**config.mk**
```make
export PLATFORM = ihp-sg13g2
export DESIGN_NAME = wash_mode_ctrl_flat
export DESIGN_NICKNAME = d
export VERILOG_FILES = /design/src/rtl/wash_mode_ctrl_if.sv /design/src/rtl/wash_mode_ctrl.sv /design/src/flat_wrapper.sv
export SDC_FILE = /design/constraint.sdc
export NUM_CORES = 1
export LEC_CHECK = 0
export BUFFER_PORTS_ARGS = -buffer_cell sg13g2_buf_2
export CORE_AREA = 20 20 83 86
export CTS_CLUSTER_DIAMETER = 40
export DETAILED_ROUTE_END_ITERATION = 7
export DIE_AREA = 0 0 103 106
export GPL_TIMING_DRIVEN = 0
export PLACE_DENSITY = 0.54
export RECOVER_POWER = 50
export SYNTH_ARGS = -nofsm -noshare
export SYNTH_HDL_FRONTEND = slang
export SYNTH_SLANG_ARGS = --single-unit
export TNS_END_PERCENT = 10
```
**constraint.sdc**
```tcl
create_clock -name clk -period 1.05 [get_ports clk]
set_input_delay 0.315 -clock clk [delete_from_list [all_inputs] [get_ports clk]]
set_output_delay 0.315 -clock clk [all_outputs]
set_load 0.05 [all_outputs]
```
**src/rtl/wash_mode_ctrl_if.sv**
```systemverilog
// Front-panel bus between the panel/sequencer side (master) and wash_mode_ctrl (slave).
interface wash_mode_ctrl_if #(
  parameter int MODE_W = 3
);
  logic              power_light;
  logic              start_light;
  logic              finish;
  logic              mode_next;
  logic              mode_prev;
  logic [MODE_W-1:0] current_mode;
  logic              running;
  logic              mode_changed;

  modport master (
    output power_light, start_light, finish, mode_next, mode_prev,
    input  current_mode, running, mode_changed
  );

  modport slave (
    input  power_light, start_light, finish, mode_next, mode_prev,
    output current_mode, running, mode_changed
  );
endinterface

```
**src/rtl/wash_mode_ctrl.sv**
```systemverilog
// Washing-machine mode selector: power/select/run phases, wrapping mode stepping.
// Optional macro MODE_MEMORY_EN: finish keeps the last run mode instead of DEFAULT_MODE.
//
// state    | meaning
// S_OFF    | machine unpowered, mode forced to 0
// S_SELECT | powered, mode stepped by next/prev button edges
// S_RUN    | wash cycle active, mode locked until finish or power loss
module wash_mode_ctrl #(
  parameter int NUM_MODES    = 5,
  parameter int MODE_W       = 3,
  parameter int DEFAULT_MODE = 1
) (
  input  logic             clk,
  input  logic             rst,
  wash_mode_ctrl_if.slave  bus
);

  typedef enum logic [1:0] {S_OFF, S_SELECT, S_RUN} state_t;

  localparam logic [MODE_W-1:0] MODE_MAX = MODE_W'(NUM_MODES);
  localparam logic [MODE_W-1:0] MODE_DEF = MODE_W'(DEFAULT_MODE);
  localparam logic [MODE_W-1:0] MODE_ONE = MODE_W'(1);

  state_t            state_q, state_d;
  logic [MODE_W-1:0] mode_q, mode_d;
  logic              running_q, changed_q;
  logic              next_q, prev_q;
  logic              rearm_q, rearm_d;
  logic              next_edge, prev_edge;

  assign next_edge = bus.mode_next & ~next_q;
  assign prev_edge = bus.mode_prev & ~prev_q;

  always_comb begin
    state_d = state_q;
    mode_d  = mode_q;
    // Rearm latches once start_light has been seen low; cleared on leaving RUN via finish.
    rearm_d = rearm_q | ~bus.start_light;
    case (state_q)
      S_OFF: begin
        mode_d  = '0;
        rearm_d = 1'b1;
        if (bus.power_light) begin
          state_d = S_SELECT;
          mode_d  = MODE_DEF;
        end
      end
      S_SELECT: begin
        if (!bus.power_light) begin
          state_d = S_OFF;
          mode_d  = '0;
        end else if (bus.start_light && rearm_q) begin
          state_d = S_RUN;
        end else if (next_edge && !prev_edge) begin
          mode_d = (mode_q == MODE_MAX) ? MODE_ONE : mode_q + MODE_ONE;
        end else if (prev_edge && !next_edge) begin
          mode_d = (mode_q == MODE_ONE) ? MODE_MAX : mode_q - MODE_ONE;
        end
      end
      S_RUN: begin
        if (!bus.power_light) begin
          state_d = S_OFF;
          mode_d  = '0;
        end else if (bus.finish) begin
          state_d = S_SELECT;
          rearm_d = 1'b0;
`ifdef MODE_MEMORY_EN
          mode_d  = mode_q;
`else
          mode_d  = MODE_DEF;
`endif
        end
      end
      default: begin
        state_d = S_OFF;
        mode_d  = '0;
      end
    endcase
  end

  always_ff @(posedge clk) begin
    if (rst) begin
      state_q   <= S_OFF;
      mode_q    <= '0;
      running_q <= 1'b0;
      changed_q <= 1'b0;
      next_q    <= 1'b0;
      prev_q    <= 1'b0;
      rearm_q   <= 1'b1;
    end else begin
      state_q   <= state_d;
      mode_q    <= mode_d;
      running_q <= (state_d == S_RUN);
      changed_q <= (mode_d != mode_q);
      next_q    <= bus.mode_next;
      prev_q    <= bus.mode_prev;
      rearm_q   <= rearm_d;
    end
  end

  assign bus.current_mode = mode_q;
  assign bus.running      = running_q;
  assign bus.mode_changed = changed_q;

endmodule

```
**src/flat_wrapper.sv**
```systemverilog
// flat-port wrapper written by rule: the top's interface ports become plain ports
module wash_mode_ctrl_flat 
#(
  parameter int NUM_MODES    = 5,
  parameter int MODE_W       = 3,
  parameter int DEFAULT_MODE = 1
)
  (clk, rst, bus_power_light, bus_start_light, bus_finish, bus_mode_next, bus_mode_prev, bus_current_mode, bus_running, bus_mode_changed);
  wash_mode_ctrl_if #(.MODE_W(MODE_W)) bus_i ();
  input  logic clk;
  input  logic rst;
  input wire logic [$bits(bus_i.power_light)-1:0] bus_power_light;
  input wire logic [$bits(bus_i.start_light)-1:0] bus_start_light;
  input wire logic [$bits(bus_i.finish)-1:0] bus_finish;
  input wire logic [$bits(bus_i.mode_next)-1:0] bus_mode_next;
  input wire logic [$bits(bus_i.mode_prev)-1:0] bus_mode_prev;
  output wire logic [$bits(bus_i.current_mode)-1:0] bus_current_mode;
  output wire logic [$bits(bus_i.running)-1:0] bus_running;
  output wire logic [$bits(bus_i.mode_changed)-1:0] bus_mode_changed;
  assign bus_i.power_light = bus_power_light;
  assign bus_i.start_light = bus_start_light;
  assign bus_i.finish = bus_finish;
  assign bus_i.mode_next = bus_mode_next;
  assign bus_i.mode_prev = bus_mode_prev;
  assign bus_current_mode = bus_i.current_mode;
  assign bus_running = bus_i.running;
  assign bus_mode_changed = bus_i.mode_changed;
  wash_mode_ctrl #(.NUM_MODES(NUM_MODES), .MODE_W(MODE_W), .DEFAULT_MODE(DEFAULT_MODE)) u_core (.clk(clk), .rst(rst), .bus(bus_i));
endmodule
```
**ihp-sg13g2_excerpts/config.mk**
```make
# Excerpt of ihp-sg13g2/config.mk
# A value set with ?= is a default, which the design's own settings replace.
export DONT_USE_CELLS += \
sg13g2_lgcp_1 \
sg13g2_sighold \
sg13g2_slgcp_1 \
sg13g2_dfrbp_2
export IO_PLACER_V ?= Metal2
export IO_PLACER_H ?= Metal3
export CORE_MARGIN ?= 17.5
export PLACE_DENSITY ?= 0.65
export MIN_ROUTING_LAYER    ?= Metal2
export MAX_ROUTING_LAYER    ?= Metal5
```
**ihp-sg13g2_excerpts/tech.lef**
```lef
# Excerpt of ihp-sg13g2/lef/sg13g2_tech.lef
LAYER Metal2
  TYPE ROUTING ;
  DIRECTION VERTICAL ;
  PITCH 0.48 ;
  WIDTH 0.20 ;
END Metal2
LAYER Metal3
  TYPE ROUTING ;
  DIRECTION HORIZONTAL ;
  PITCH 0.42 ;
  WIDTH 0.20 ;
END Metal3
LAYER Metal4
  TYPE ROUTING ;
  DIRECTION VERTICAL ;
  PITCH 0.48 ;
  WIDTH 0.20 ;
END Metal4
LAYER Metal5
  TYPE ROUTING ;
  DIRECTION HORIZONTAL ;
  PITCH 0.42 ;
  WIDTH 0.20 ;
END Metal5
# Excerpt of ihp-sg13g2/lef/sg13g2_stdcell.lef
SITE CoreSite
  CLASS CORE ;
  SIZE 0.48 BY 3.78 ;
END CoreSite
```
**ihp-sg13g2_excerpts/setRC.tcl**
```tcl
# Excerpt of ihp-sg13g2/setRC.tcl
# Resistance in kohm and capacitance in pF, per um of wire. Final timing uses extracted values instead.
set_layer_rc -layer Metal2 -resistance 2.53519E-03 -capacitance 1.69121E-04
set_layer_rc -layer Metal3 -resistance 1.54329E-03 -capacitance 1.82832E-04
set_layer_rc -layer Metal4 -resistance 6.31424E-04 -capacitance 1.66454E-04
set_layer_rc -layer Metal5 -resistance 6.84051E-04 -capacitance 8.57431E-05
set_wire_rc -signal -resistance 2.07259E-03 -capacitance 1.73072E-04
set_wire_rc -clock -resistance 2.48603E-03 -capacitance 1.44812E-04
```
**ihp-sg13g2_excerpts/cells.lib**
```liberty
/* Parts of the Liberty data used for synthesis and timing (excerpt, values as in the source). It
   holds, for a selection of cell families, the type with the most instances after synthesis of the
   first run. It also covers part of the worst setup path after layout of the first run. Delay
   tables are given for some arcs of that path, cut to the rows and columns near its slews and
   loads. Other cells, attributes and tables are omitted. */
/* ihp-sg13g2/lib/sg13g2_stdcell_typ_1p20V_25C.lib */
library (sg13g2_stdcell_typ_1p20V_25C) {
  delay_model : table_lookup;
  capacitive_load_unit (1,pf);
  leakage_power_unit : "1pW";
  time_unit : "1ns";
  voltage_unit : "1V";
  nom_temperature : 25;
  nom_voltage : 1.2;
  operating_conditions (sg13g2_stdcell_typ_1p20V_25C) {
    process : 1;
    temperature : 25;
    voltage : 1.2;
  }
  lu_table_template (TIMING_DELAY_7x7ds1) {
    variable_1 : input_net_transition;
    variable_2 : total_output_net_capacitance;
  }
  cell (sg13g2_a21oi_1) {
    area : 9.072;
    cell_leakage_power : 114.477;
    pin (Y) {
      direction : "output";
      function : "!((A1*A2)+B1)";
      timing () {
        related_pin : "A1";
        timing_sense : negative_unate;
        timing_type : combinational;
        cell_rise (TIMING_DELAY_7x7ds1) {
          index_1 ("0.0186, 0.0966");
          index_2 ("0.001, 0.0234");
          values ( \
            "0.0469102, 0.178703", \
            "0.0726478, 0.211162" \
          );
        }
      }
    }
    pin (A1) {
      direction : "input";
      capacitance : 0.00301392;
    }
    pin (A2) {
      direction : "input";
      capacitance : 0.00304949;
    }
    pin (B1) {
      direction : "input";
      capacitance : 0.00287829;
    }
  }
  cell (sg13g2_buf_1) {
    area : 7.2576;
    pin (X) {
      direction : "output";
      function : "A";
      timing () {
        related_pin : "A";
        timing_sense : positive_unate;
        timing_type : combinational;
        cell_fall (TIMING_DELAY_7x7ds1) {
          index_1 ("0.0966, 0.174");
          index_2 ("0.001, 0.0234");
          values ( \
            "0.0854813, 0.142136", \
            "0.105421, 0.163464" \
          );
        }
      }
    }
    pin (A) {
      direction : "input";
      capacitance : 0.00226339;
    }
  }
  cell (sg13g2_buf_2) {
    area : 9.072;
    pin (X) {
      direction : "output";
      function : "A";
      timing () {
        related_pin : "A";
        timing_sense : positive_unate;
        timing_type : combinational;
        cell_rise (TIMING_DELAY_7x7ds1) {
          index_1 ("0.0186, 0.0966");
          index_2 ("0.001, 0.0468");
          values ( \
            "0.0560683, 0.126202", \
            "0.0935084, 0.164723" \
          );
        }
      }
    }
    pin (A) {
      direction : "input";
      capacitance : 0.00261926;
    }
  }
  cell (sg13g2_dfrbpq_1) {
    area : 48.9888;
    cell_leakage_power : 510.516;
    pin (Q) {
      direction : "output";
      function : "IQ";
    }
    pin (CLK) {
      direction : "input";
      capacitance : 0.00276968;
    }
    pin (D) {
      direction : "input";
      capacitance : 0.00141962;
    }
    pin (RESET_B) {
      direction : "input";
      capacitance : 0.00508666;
    }
    ff (IQ,IQN) {
      clear : "RESET_B'";
      clocked_on : "CLK";
      next_state : "D";
    }
  }
  cell (sg13g2_inv_1) {
    area : 5.4432;
    cell_leakage_power : 63.0032;
    pin (Y) {
      direction : "output";
      function : "!(A)";
    }
    pin (A) {
      direction : "input";
      capacitance : 0.00286745;
    }
  }
  cell (sg13g2_nand3_1) {
    area : 9.072;
    pin (Y) {
      direction : "output";
      function : "!(A*B*C)";
      timing () {
        related_pin : "C";
        timing_sense : negative_unate;
        timing_type : combinational;
        cell_rise (TIMING_DELAY_7x7ds1) {
          index_1 ("0.0186, 0.0966, 0.174");
          index_2 ("0.001, 0.0234");
          values ( \
            "0.0313866, 0.0958941", \
            "0.0617536, 0.139592", \
            "0.0792797, 0.175198" \
          );
        }
      }
    }
    pin (A) {
      direction : "input";
      capacitance : 0.00287977;
    }
    pin (B) {
      direction : "input";
      capacitance : 0.00300949;
    }
    pin (C) {
      direction : "input";
      capacitance : 0.00297917;
    }
  }
  cell (sg13g2_nand4_1) {
    area : 10.8864;
    pin (Y) {
      direction : "output";
      function : "!(A*B*C*D)";
      timing () {
        related_pin : "D";
        timing_sense : negative_unate;
        timing_type : combinational;
        cell_fall (TIMING_DELAY_7x7ds1) {
          index_1 ("0.0966, 0.174");
          index_2 ("0.001, 0.0234");
          values ( \
            "0.108794, 0.289985", \
            "0.1265, 0.313436" \
          );
        }
      }
    }
    pin (A) {
      direction : "input";
      capacitance : 0.00287103;
    }
    pin (B) {
      direction : "input";
      capacitance : 0.00301034;
    }
    pin (C) {
      direction : "input";
      capacitance : 0.00302907;
    }
    pin (D) {
      direction : "input";
      capacitance : 0.00299934;
    }
  }
  cell (sg13g2_nor2_1) {
    area : 7.2576;
    cell_leakage_power : 82.9235;
    pin (Y) {
      direction : "output";
      function : "!(A+B)";
    }
    pin (A) {
      direction : "input";
      capacitance : 0.00304068;
    }
    pin (B) {
      direction : "input";
      capacitance : 0.00291906;
    }
  }
  cell (sg13g2_nor2b_2) {
    area : 12.7008;
    pin (Y) {
      direction : "output";
      function : "!(A+!B_N)";
      timing () {
        related_pin : "B_N";
        timing_sense : positive_unate;
        timing_type : combinational;
        cell_rise (TIMING_DELAY_7x7ds1) {
          index_1 ("0.0186, 0.0966, 0.174");
          index_2 ("0.001, 0.0468");
          values ( \
            "0.0785573, 0.213982", \
            "0.116584, 0.252127", \
            "0.14183, 0.278166" \
          );
        }
      }
    }
    pin (A) {
      direction : "input";
      capacitance : 0.00567165;
    }
    pin (B_N) {
      direction : "input";
      capacitance : 0.00268047;
    }
  }
  cell (sg13g2_o21ai_1) {
    area : 9.072;
    cell_leakage_power : 126.64;
    pin (Y) {
      direction : "output";
      function : "!((A1+A2)*B1)";
      timing () {
        related_pin : "A2";
        timing_sense : negative_unate;
        timing_type : combinational;
        cell_fall (TIMING_DELAY_7x7ds1) {
          index_1 ("0.0186, 0.0966");
          index_2 ("0.001, 0.0234, 0.039");
          values ( \
            "0.0393224, 0.133673, 0.19786", \
            "0.0625656, 0.168741, 0.233757" \
          );
        }
      }
    }
    pin (A1) {
      direction : "input";
      capacitance : 0.00337155;
    }
    pin (A2) {
      direction : "input";
      capacitance : 0.0033406;
    }
    pin (B1) {
      direction : "input";
      capacitance : 0.00320963;
    }
  }
}
```
Word level (Yosys, flattened, before mapping):

Cells that the tools add are included.

* register bits: 10
* word-level logic and storage cells: 46
* input bits: 7
* output and inout bits: 5

* add/sub/neg operators: 2
* eq/ne operators: 6
* reductions and logical operators: 6
* mux-type cells: 19
* bitwise operators: 6

Operators with widths (count)
* 3-bit two-way mux: 8
* 2-bit two-way mux: 5
* 3-bit case mux with 3 select lines: 1
* 2-bit case mux with 3 select lines: 1
* 2-bit equality test, second input constant: 2
* 3-bit by 1-bit adder with 3-bit output, second input constant: 1
* 3-bit by 1-bit equality test with 1-bit output, second input constant: 1
* 3-bit equality test, second input constant: 1
* 1-bit logical AND: 3
* 1-bit two-way mux: 3
* 3-bit != test: 1
* 1-bit NOT: 3
* 3-bit by 1-bit subtractor with 3-bit output, second input constant: 1
* 1-bit AND: 2
* 2-bit by 1-bit equality test with 1-bit output, second input constant: 1
* 1-bit logical NOT: 2
* 2-bit logical NOT: 1
* 1-bit case mux with 2 select lines: 1
* 1-bit OR: 1

Depth between registers and ports, before layout:

Gate-level depths: netlist of the first run.

* depth in word-level cells: 10
* depth in mapped cells: 6
* depth with buffers taken out: 5

Worst setup path after synthesis of the first run:

Ideal clock, no wire load.

* path kind: flip-flop to flip-flop
* from: register u_core.bus.running (netlist name)
* to: register u_core.mode_q[1], in the netlist u_core.bus.current_mode[1]
* period minus slack after synthesis: 1028 ps
* data arrival time: 896 ps
* setup slack: 22 ps
* path buffers: 0
* library setup time: 132 ps
* data required time: 918 ps
* cell stages (with the launch flop): 6
* path through: dfrbpq_1 -> nand3b_1 -> or3_1 -> nor3_1 -> o21ai_1 -> o21ai_1

RTL lines
* end signal: assignment: RTL line wash_mode_ctrl.sv:92 `mode_q <= mode_d;`
* end: declaration: RTL line wash_mode_ctrl.sv:25 `logic [MODE_W-1:0] mode_q, mode_d;`

Worst setup path in the final report of the first run:

* from: input port bus_mode_next
* to: register u_core.changed_q, in the netlist u_core.bus.mode_changed

* cells in the longest elaborated chain, start to end: 9

RTL lines
* start: declaration: RTL line flat_wrapper.sv:15 `input wire logic [$bits(bus_i.mode_next)-1:0] bus_mode_next;`
* 1-bit AND (*): RTL line wash_mode_ctrl.sv:31 `assign next_edge = bus.mode_next & ~next_q;`
* 1-bit logical NOT: RTL line wash_mode_ctrl.sv:56 `end else if (prev_edge && !next_edge) begin`
* 1-bit logical AND: RTL line wash_mode_ctrl.sv:56
* 3-bit two-way mux: RTL line wash_mode_ctrl.sv:56
* 3-bit two-way mux (*): RTL line wash_mode_ctrl.sv:54 `end else if (next_edge && !prev_edge) begin`
* 3-bit two-way mux (*): RTL line wash_mode_ctrl.sv:52 `end else if (bus.start_light && rearm_q) begin`
* 3-bit two-way mux (*): RTL line wash_mode_ctrl.sv:49 `if (!bus.power_light) begin`
* 3-bit case mux with 3 select lines (*): RTL line wash_mode_ctrl.sv:39 `case (state_q)`
* 3-bit != test (*): RTL line wash_mode_ctrl.sv:94 `changed_q <= (mode_d != mode_q);`
* end signal: assignment: RTL line wash_mode_ctrl.sv:94
* end: declaration: RTL line wash_mode_ctrl.sv:26 `logic running_q, changed_q;`

Mark *: on every way between the ends. The rest lies on a longest branch, timed or not.
A chain may end at the register's enable or synchronous reset.

Use of the excerpt's cells after synthesis of the first run:

Instances and area
* o21ai_1: count 12, area of all instances 108.9 um^2
* dfrbpq_1: count 9, area of all instances 440.9 um^2
* inv_1: count 7, area of all instances 38.1 um^2
* a21oi_1: count 6, area of all instances 54.4 um^2
* nor2_1: count 5, area of all instances 36.3 um^2
* nand3_1: count 3, area of all instances 27.2 um^2
* nand4_1: count 2, area of all instances 21.8 um^2
* nor2b_2: count 1, area of all instances 12.7 um^2
* buf_2: count 1, area of all instances 9.1 um^2
* types not in the excerpt (18): count 35, area of all instances 386.4 um^2
* all cells: count 81, area of all instances 1135.7 um^2

Slew, load and delay along the final worst setup path of the first run:

Loads are pin plus wire capacitance. Wire resistance can move a delay away from a plain table lookup.

* path kind: input port to flip-flop
* arrival at the input port: 0.3150 ns

Arcs
* buf_2: timing arc A->X, edges rise->rise, wire delay to the input 0.0000 ns, input slew 0.0001 ns, fanout 2, load capacitance 0.0069 pF, cell delay 0.0562 ns, arrival at the output 0.3712 ns
* nor2b_2: timing arc B_N->Y, edges rise->rise, wire delay to the input 0.0001 ns, input slew 0.0249 ns, fanout 7, load capacitance 0.0304 pF, cell delay 0.1684 ns, arrival at the output 0.5397 ns
* nand4_1: timing arc D->Y, edges rise->fall, wire delay to the input 0.0002 ns, input slew 0.1391 ns, fanout 2, load capacitance 0.0087 pF, cell delay 0.1819 ns, arrival at the output 0.7218 ns
* buf_1: timing arc A->X, edges fall->fall, wire delay to the input 0.0000 ns, input slew 0.1354 ns, fanout 1, load capacitance 0.0061 pF, cell delay 0.1086 ns, arrival at the output 0.8305 ns
* a21oi_1: timing arc A1->Y, edges fall->rise, wire delay to the input 0.0001 ns, input slew 0.0319 ns, fanout 1, load capacitance 0.0070 pF, cell delay 0.0871 ns, arrival at the output 0.9176 ns
* o21ai_1: timing arc A2->Y, edges rise->fall, wire delay to the input 0.0001 ns, input slew 0.0848 ns, fanout 1, load capacitance 0.0035 pF, cell delay 0.0706 ns, arrival at the output 0.9883 ns
* nand3_1: timing arc C->Y, edges fall->rise, wire delay to the input 0.0000 ns, input slew 0.0498 ns, fanout 1, load capacitance 0.0016 pF, cell delay 0.0456 ns, arrival at the output 1.0339 ns

* data arrival time: 1.0339 ns
* data required time: 1.1014 ns
* setup slack: 0.0675 ns

==> run_results.csv, run 1 <==
group,metric,value,unit
yosys,ys.flop_type,"dfrbpq_1",
sta,finalCriticalPeriod,0.982,ns
die,ios,12,
sta,hold_violations,0,
drt,wl_metal4,88,um
placement,place_ws,-0.138,ns
placement,port_buffers,11,
die,dieArea,0.0109,mm^2
worst_setup_path,cp-end-kind,"flip-flop",
yosys,synth-seq-cells,9,
clock_tree,tritoncts,"done",
yosys,ys_warn_count,1,
drt,drc,0,
yosys,seq_area_frac_synth,38.8,%
global_route,grt_pass1_wl,3690,um
drt,vias_per_cell,5.85,
sta,max_freq,1020,MHz
sta,worst_pin_slew,0.218,ns
pwr,ir_worst_vdd,1.63,mV
drt,firstDrtPassIters,4,
yosys,synth_compound_area_share,20.0,%
die,start_util,30.1,%
layout,design_area,0.00137,mm^2
worst_setup_path,cp.arrival,1.03,ns
yosys,synthMuxAreaShare,0,%
sta,finalCritPeriodShare,93.6,%
clock_tree,clkLatencyLatePin,0.16,ns
placement,gp_congestion,0.468,
layout,layout-drive-gt1-share,17.6,%
global_route,grt_usage,3.18,%
yosys,synth_xor_area_share,3.83,%
sta,setup_violations,0,
worst_setup_path,cp_data_required_time,1.10,ns
yosys,yosys.area_share.simple,31.3,%
layout,final_net_count,116,
sta,tns,0,ns
clock_tree,cts_max_path_buffers,2,
drt,dr_wl_metal3,892,um
clock_tree,cts_hold_buf,0,
yosys,yosysTopAreaCell,"dfrbpq_1",
global_route,first_global_vias,597,
yosys,avgSynthCellArea,14.0,um^2
yosys,synth_top_cells_by_count,"o21ai_1 (12), dfrbpq_1 (9), inv_1 (7)",
yosys,synth.most_common_cell,"o21ai_1",
sta,drv_fanout,0,
layout,num-fill-cells,275,
yosys,synthTopCellsByArea,"dfrbpq_1 (39%), o21ai_1 (9.6%), a21oi_1 (4.8%), inv_1 (3.4%), or3_1 (3.4%)",
drt,wl_metal2,1340,um
worst_setup_path,critical_path_class,"input port to flip-flop",
layout,antenna_cells,0,
yosys,synth_area,0.00114,mm^2
layout,stdcell_count,108,
global_route,antenna_found_initial,0,
die,coreArea,0.00377,mm^2
clock_tree,cts_root_buffer,"buf_2",
sta,max_slew_margin,91.3,%
worst_setup_path,max_stage_delay,0.18,ns
worst_setup_path,startpoint_type,"input port",
sta,fin_ws,0.0675,ns
sta,slew_viol_final,0,
clock_tree,cts-htree-levels,1,
drt,drt_iter0_markers,38,
die,dieWidth,103,um
die,num_tap_cells,0,
die,die_height,106,um
placement,place_inst,101,
min_path,holdCritPathClass,"input port to flip-flop",
worst_setup_path,crit_path_top_delay_cell,"nand4_1",
sta,fin_skew,0.00416,ns
worst_setup_path,worstPathCellList,"buf_2, nor2b_2, nand4_1, buf_1, a21oi_1, o21ai_1, nand3_1",
drt,routed_wirelength,2320,um
clock_tree,clk_pin_slew,0.06,ns
drt,wl_per_cell,21.5,um
placement,placed_area,0.00130,mm^2
die,row_count,16,
global_route,grt_max_degree,9,
yosys,synth_comb_area_leader,"simple AND/OR/NAND/NOR gates",
clock_tree,numClockSinks,9,
drt,vias,632,
placement,dp_hpwl,1700,um
pwr,p_leak,150,nW
clock_tree,numCtsBuffers,3,
pwr,p_per_area,534,mW/mm^2
yosys,ys_types,27,
drt,antenna_left,0,
sta,whs,0.306,ns
yosys,synth_top_area_share,38.8,%
run,cap_violations,0,
layout,areaGrowthSynthToFinish,20.6,%
yosys,syn_inst,81,
global_route,overflow,0,
worst_setup_path,path_max_fanout,7,
outcome,status,"finished, final reports clean",
==> cell usage in the layout (no fill, tap or decap), types with 4 or more instances in the layout <==
master     n
a21oi_1    5
o21ai_1   12
nor2b_1    4
dfrbpq_1   8
nand2b_1   4
inv_1      8
buf_1      6
nor2_1     5
tiehi      9
buf_2     11
==> critical path, delay by kind of cell <==
kind                   cells  cell delay, ns
AOI/OAI and AO/OA          2            0.16
buffers and inverters      2            0.17
and+or+nand+nor            3            0.40
==> routing by layer <==
layer   part of all wire [%]  vias up  global-route usage, %
Metal1                     -      336                      -
Metal2                    58      280                   9.01
Metal3                    38       16                   4.41
Metal4                   3.8        0                      0
Metal5                     0        -                      0
==> state kept, by name (all words and copies together), names as in the netlist <==
register / flops
u_core.bus.running: 1
u_core.next_q: 1
u_core.prev_q: 1
u_core.rearm_q: 1
u_core.state_q: 1
u_core.bus.mode_changed: 1
u_core.bus.current_mode: 3
==> cell families (layout without fill, tap and decap cells) <==
kind of cell | count (synthesis) | in the layout
other | 1 | 9
buffers and inverters | 9 | 28
xor gates and xnor gates | 3 | 3
AOI/OAI and AO/OA | 23 | 23
DFF | 9 | 9
and+or+nand+nor | 36 | 36
==> through the flow <==
step	util (%)	total power, W
global placement	34.3	0.000589
global route	36.3	0.000768
finish	36.3	0.000732
detailed placement	34.5	0.000592
floorplan	-	0.000560
CTS	35.9	0.000736
==> final timing paths <==
path / from / to / slack [ns] / depth (start not counted)
worst max-delay path: bus_mode_next / u_core.bus.mode_changed / 0.07 / 7
worst min register to register: u_core.bus.current_mode[1] / u_core.bus.current_mode[1] / 0.38 / 1
worst max register to register: u_core.bus.current_mode[0] / u_core.bus.current_mode[2] / 0.08 / 6
worst min-delay path: bus_mode_next / u_core.next_q / 0.31 / 2
==> power by group <==
part	switching, W	internal [W]	total (W)
clock network	0.0000826	0.0000598	0.000143
logic	0.0000663	0.0000451	0.000111
registers	0.00000579	0.000472	0.000477
==> area by class of cell <==
type / instances / area (um^2) / area share, %
clock inverter: 1 / 5.44 / 0.397
inverter: 7 / 38.1 / 2.78
tie: 9 / 65.3 / 4.77
sequential: 9 / 443 / 32.3
multi-input combinational: 62 / 631 / 46.1
buffer: 2 / 23.6 / 1.72
timing repair buffer: 15 / 136 / 9.93
clock buffer: 3 / 27.2 / 1.99
==> timing repair <==
item / 4_1_cts / 5_1_grt
setup buffers: 2 / 1
setup endpoints to repair: 1 / 4
pin swaps: 1 / 2
gates resized for setup: 0 / 4
gates cloned: 0 / 0
hold endpoints to repair: 0 / 0
(Power assumes the default switching activity.)
==> run 2, diff against run 1 <==
- SETUP_SLACK_MARGIN: default -> 0.2
==> run 2 against run 1 <==
- die area unchanged
- highest routed layer unchanged
- utilization increased by 1.9 points
- hold slack improved by 0.00094 ns
- maximum frequency decreased by 0.32%
- final cell count increased by 7.4%
- worst setup slack got worse by 0.0032 ns
- first-iteration DRC count increased by 66%
- critical path type unchanged
- sequential share of layout area decreased by 1.2 points
- clock power about the same
- flip-flop and latch count unchanged
- largest power group unchanged
- design area increased by 5.3%
- clock skew increased by 0.0012 ns
==> run_results.csv, run 2 (synthesized netlist as in run 1, its figures left out) <==
group,metric,value,unit
worst_setup_path,cp-end-kind,"flip-flop",
clock_tree,clk_pin_slew,0.06,ns
drt,routed_wirelength,2350,um
global_route,overflow,0,
worst_setup_path,startpoint_type,"input port",
layout,final_net_count,124,
pwr,p_per_area,515,mW/mm^2
outcome,status,"finished, final reports clean",
drt,antenna_left,0,
drt,drt_iter0_markers,63,
pwr,ir_worst_vdd,3.30,mV
layout,num-fill-cells,260,
sta,drv_fanout,0,
placement,port_buffers,11,
clock_tree,cts_root_buffer,"buf_2",
die,row_count,16,
die,start_util,30.1,%
layout,antenna_cells,0,
pwr,p_total,0.000743,W
clock_tree,cts_hold_buf,0,
pwr,pwr-share-seq,64.3,%
pwr,internal-power,0.000583,W
layout,areaGrowthSynthToFinish,27.0,%
clock_tree,clkLatencyLatePin,0.16,ns
die,ios,12,
sta,rsz0062_at_grt,"true",
pwr,p_leak,148,nW
run,cap_violations,0,
drt,vias_per_cell,5.72,
placement,gp_congestion,0.468,
layout,final_common_cell,"buf_1",
sta,worst_pin_slew,0.219,ns
worst_setup_path,path_max_fanout,6,
die,dieArea,0.0109,mm^2
worst_setup_path,cp.arrival,1.03,ns
clock_tree,numCtsBuffers,3,
sta,fin_skew,0.00532,ns
drt,firstDrtPassIters,4,
pwr,clkPwrFrac,19.5,%
global_route,antenna_found_initial,0,
layout,fin_util,38.2,%
sta,setup_violations,0,
sta,hold_violations,0,
layout,largest_reg_flops,3,
sta,finalCriticalPeriod,0.986,ns
global_route,grt_usage,3.06,%
clock_tree,numClockSinks,9,
global_route,first_global_vias,628,
placement,dp_hpwl,1630,um
drt,wl_per_cell,20.3,um
clock_tree,tritoncts,"done",
drt,vias,663,
die,dieWidth,103,um
pwr,p_sw_share,21.5,%
layout,final_cell_mix,"buf_1 (15), o21ai_1 (12), buf_2 (11)",
worst_setup_path,critical_path_class,"input port to flip-flop",
die,coreArea,0.00377,mm^2
min_path,holdCritPathClass,"input port to flip-flop",
die,num_tap_cells,0,
drt,drc,0,
clock_tree,cts_max_path_buffers,2,
sta,max_slew_margin,91.3,%
global_route,grt_pass1_wl,3550,um
sta,max_freq,1010,MHz
clock_tree,cts-htree-levels,1,
layout,layout-drive-gt1-share,19.0,%
sta,slew_viol_final,0,
sta,tns,0,ns
global_route,grt_max_degree,9,
pwr,p_switching,0.000160,W
die,die_height,106,um
pwr,pwr-share-comb,16.2,%
worst_setup_path,cp_data_required_time,1.10,ns
sta,finalCritPeriodShare,93.9,%
-- run 2: changes by cell type in the layout (fill, tap and decap cells not counted), sizes merged --
cell	before	now
buf	20	28
-- run 2: per-stage QoR --
| step | setup WS, ns | instances | area (um^2) | hold slack, ns |
|---|---|---|---|---|
| after floorplan | 0.0560 | 89 | 1200 | 0.366 |
| after global placement | -0.131 | 100 | 1300 | 0.357 |
| after detailed placement | -0.117 | 101 | 1300 | 0.355 |
| after CTS | 0.107 | 107 | 1380 | 0.300 |
| after global routing | -0.00238 | 116 | 1440 | 0.297 |
| final | 0.0643 | 116 | 1440 | 0.307 |
-- run 2: layout make-up --
cell class	instances	area [um^2]	share of cell area (%)
buffer	2	23.6	1.64
clock buffer	3	27.2	1.89
clock inverter	1	5.44	0.377
inverter	7	38.1	2.64
multi-input combinational	62	639	44.3
sequential	9	448	31.1
tie	9	65.3	4.53
timing repair buffer	23	196	13.6
-- run 2: what timing repair did --
item / 4_1_cts / 5_1_grt
resized for setup: 5 / 2
pin swaps: 1 / 5
endpoints found under the setup margin: 7 / 9
setup buffers: 2 / 9
-- run 2: critical path, stage by stage --
cell	delay (ns)
buf_2	0.06
nor2b_2	0.16
nand4_1	0.19
a221oi_1	0.18
o21ai_1	0.08
nor2b_1	0.05
-- run 2: final timing paths --
check | startpoint | to | slack, ns | cells after the start
max | bus_mode_next | u_core.bus.current_mode[2] | 0.06 | 6
min | bus_mode_next | u_core.next_q | 0.31 | 2
max reg2reg | u_core.bus.running | u_core.bus.mode_changed | 0.07 | 6
min reg2reg | u_core.bus.current_mode[1] | u_core.bus.current_mode[1] | 0.36 | 1
-- run 2: power by group through the flow --
stage	clock network, W	registers, W	logic, W
finish	0.000145	0.000478	0.000120
global route	0.000170	0.000477	0.000131
CTS	0.000152	0.000478	0.000114
detailed placement	0	0.000486	0.000106
global placement	0	0.000485	0.000105
floorplan	0	0.000497	0.0000645
-- run 2: layer usage --
| metal | up-vias | routed length [um] | share of wire, % | GRT usage, % |
|---|---|---|---|---|
| Metal4 | 0 | 99 | 4.2 | 0 |
| Metal5 | - | 0 | 0 | 0 |
| Metal1 | 353 | - | - | - |
| Metal2 | 287 | 1360 | 58 | 8.23 |
| Metal3 | 23 | 896 | 38 | 4.58 |
==> run 3, diff against run 2 <==
- CTS_BUF_LIST: default -> sg13g2_buf_8
==> run 3 against run 2 <==
- sequential share of layout area decreased by 0.66 points
- routed wire length shrank 5.4%
- clock-buffer cell count unchanged
- critical path depth is 2 higher
- critical path type unchanged
- first-iteration DRC count increased by 17%
- largest cell class unchanged
- hold slack improved by 0.035 ns
- register-to-register slack improved by 0.02 ns
- clock skew fell by 0.0049 ns
- maximum frequency shrank 1.6%
- worst setup slack worse by 0.016 ns
- final cell count shrank 5.2%
- global-route usage grew 0.19 points
==> run_results.csv, run 3 (synthesized netlist as in run 1, its figures left out) <==
group,metric,value,unit
outcome,status,"finished, final reports clean",
sta,finalCritPeriodShare,95.4,%
sta,drv_fanout,0,
die,start_util,30.1,%
layout,final_common_cell,"o21ai_1",
placement,dp_hpwl,1630,um
placement,port_buffers,11,
drt,drt_iter0_markers,74,
clock_tree,clk_pin_slew,0.03,ns
die,coreArea,0.00377,mm^2
drt,wl_metal4,111,um
worst_setup_path,cp.arrival,1.01,ns
min_path,hold_path_depth,2,
die,row_count,16,
clock_tree,cts_hold_buf,0,
clock_tree,cts-htree-levels,1,
pwr,p_leak,148,nW
worst_setup_path,worstReg2RegStart,"u_core.bus.current_mode[0]",
placement,place_ws,-0.117,ns
clock_tree,tritoncts,"done",
min_path,holdCritPathClass,"input port to flip-flop",
worst_setup_path,cp_data_required_time,1.06,ns
layout,largest_reg_flops,3,
global_route,overflow,0,
sta,hold_violations,0,
worst_setup_path,path_max_fanout,5,
die,dieArea,0.0109,mm^2
global_route,antenna_found_initial,0,
sta,fin_skew,0.000428,ns
run,cap_violations,0,
global_route,grt_usage,3.26,%
drt,drc,0,
sta,max_slew_margin,91.3,%
die,dieWidth,103,um
clock_tree,numCtsBuffers,3,
worst_setup_path,cpMostUsedCell,"nand3_1",
drt,firstDrtPassIters,4,
layout,layout-drive-gt1-share,19.1,%
sta,slew_viol_final,0,
worst_setup_path,r2r_slack,0.09,ns
min_path,min_from,"bus_mode_next",
min_path,hold_end,"u_core.next_q",
layout,design_area,0.00147,mm^2
pwr,ir_worst_vdd,2.60,mV
worst_setup_path,startpoint_type,"input port",
worst_setup_path,cp-end-kind,"flip-flop",
clock_tree,clkLatencyLatePin,0.12,ns
sta,rsz0062_at_grt,"true",
die,ios,12,
layout,areaGrowthSynthToFinish,29.2,%
drt,wl_per_cell,20.2,um
die,die_height,106,um
worst_setup_path,reg2reg_depth,6,
layout,final_cell_mix,"o21ai_1 (12), tiehi (9), inv_1 (8), buf_1 (8), buf_2 (7)",
clock_tree,numClockSinks,9,
sta,worst_pin_slew,0.219,ns
worst_setup_path,critical_path_class,"input port to flip-flop",
drt,vias_per_cell,5.66,
sta,fin_ws,0.0482,ns
global_route,grt_max_degree,9,
global_route,first_global_vias,625,
clock_tree,cts_max_path_buffers,2,
placement,placed_area,0.00130,mm^2
placement,place_inst,101,
die,num_tap_cells,0,
worst_setup_path,worstPathCellList,"buf_16, nor2b_2, buf_1, buf_1, nand3_1, nand3_1, nand4_1, nand3_1",
placement,gp_congestion,0.468,
drt,wl_metal2,1220,um
worst_setup_path,rr_endpoint,"u_core.bus.current_mode[2]",
layout,antenna_cells,0,
worst_setup_path,max_stage_delay,0.14,ns
layout,final_net_count,118,
sta,max_freq,998,MHz
drt,routed_wirelength,2220,um
pwr,p_per_area,626,mW/mm^2
sta,setup_violations,0,
drt,vias,623,
drt,dr_wl_metal3,889,um
pwr,p_total,0.000918,W
clock_tree,cts_root_buffer,"buf_8",
drt,antenna_left,0,
sta,finalCriticalPeriod,1.00,ns
global_route,grt_pass1_wl,3720,um
layout,stdcell_count,110,
worst_setup_path,crit_path_top_delay_cell,"nor2b_2",
run 3: changes by cell type in the layout (fill, tap and decap cells not counted), sizes merged:
cell  before  now
buf       28   22
run 3: area by class of cell:
cell class / instances / area, um^2
fillers: 256 / 2310
multi-input cells: 62 / 631
repair buffers: 17 / 181
inverters: 7 / 38.1
clock buffers: 3 / 70.8
flip-flops and latches: 9 / 446
clock inverters: 1 / 5.44
tie cells: 9 / 65.3
plain buffers: 2 / 29.0
run 3: worst max-delay path by stage:
stage / start / to / cells after the start
5_1_grt: bus_mode_next / u_core.bus.current_mode[2] / 6
6_report: bus_mode_next / u_core.bus.mode_changed / 8
2_1_floorplan: bus_mode_next / u_core.bus.current_mode[2] / 5
3_5_place_dp: bus_power_light / u_core.bus.current_mode[1] / 6
3_3_place_gp: bus_power_light / u_core.bus.current_mode[1] / 6
4_1_cts: bus_mode_next / u_core.bus.current_mode[2] / 6
run 3: report_power, final:
| group | switching (W) | internal (W) |
|---|---|---|
| logic | 0.0000654 | 0.0000520 |
| registers | 0.00000569 | 0.000477 |
| clock network | 0.000105 | 0.000213 |
run 3: metrics by stage:
| step | hold WS [ns] | TNS (ns) | utilization [%] |
|---|---|---|---|
| after detailed placement | 0.355 | -0.330 | 34.6 |
| after global placement | 0.357 | -0.351 | 34.4 |
| after CTS | 0.345 | 0 | 37.2 |
| final | 0.342 | 0 | 38.9 |
| after floorplan | 0.366 | 0 | - |
| after global routing | 0.343 | -0.00542 | 38.9 |
run 3: layer usage:
metal	track usage, %	vias to the layer above	part of all wire [%]
Metal1	-	342	-
Metal2	9.01	267	55
Metal3	4.67	14	40
Metal4	0	0	5.0
Metal5	0	-	0
run 3: repair_timing:
item                       CTS  global route
setup endpoints to repair    6             7
setup buffers                3             2
pin swaps                    2             6
resized for setup            1             6
run 3: critical path, delay by kind of cell:
| family | cells | cell delay (ns) |
|---|---|---|
| buffers and inverters | 3 | 0.22 |
| AND/OR/NAND/NOR | 5 | 0.47 |
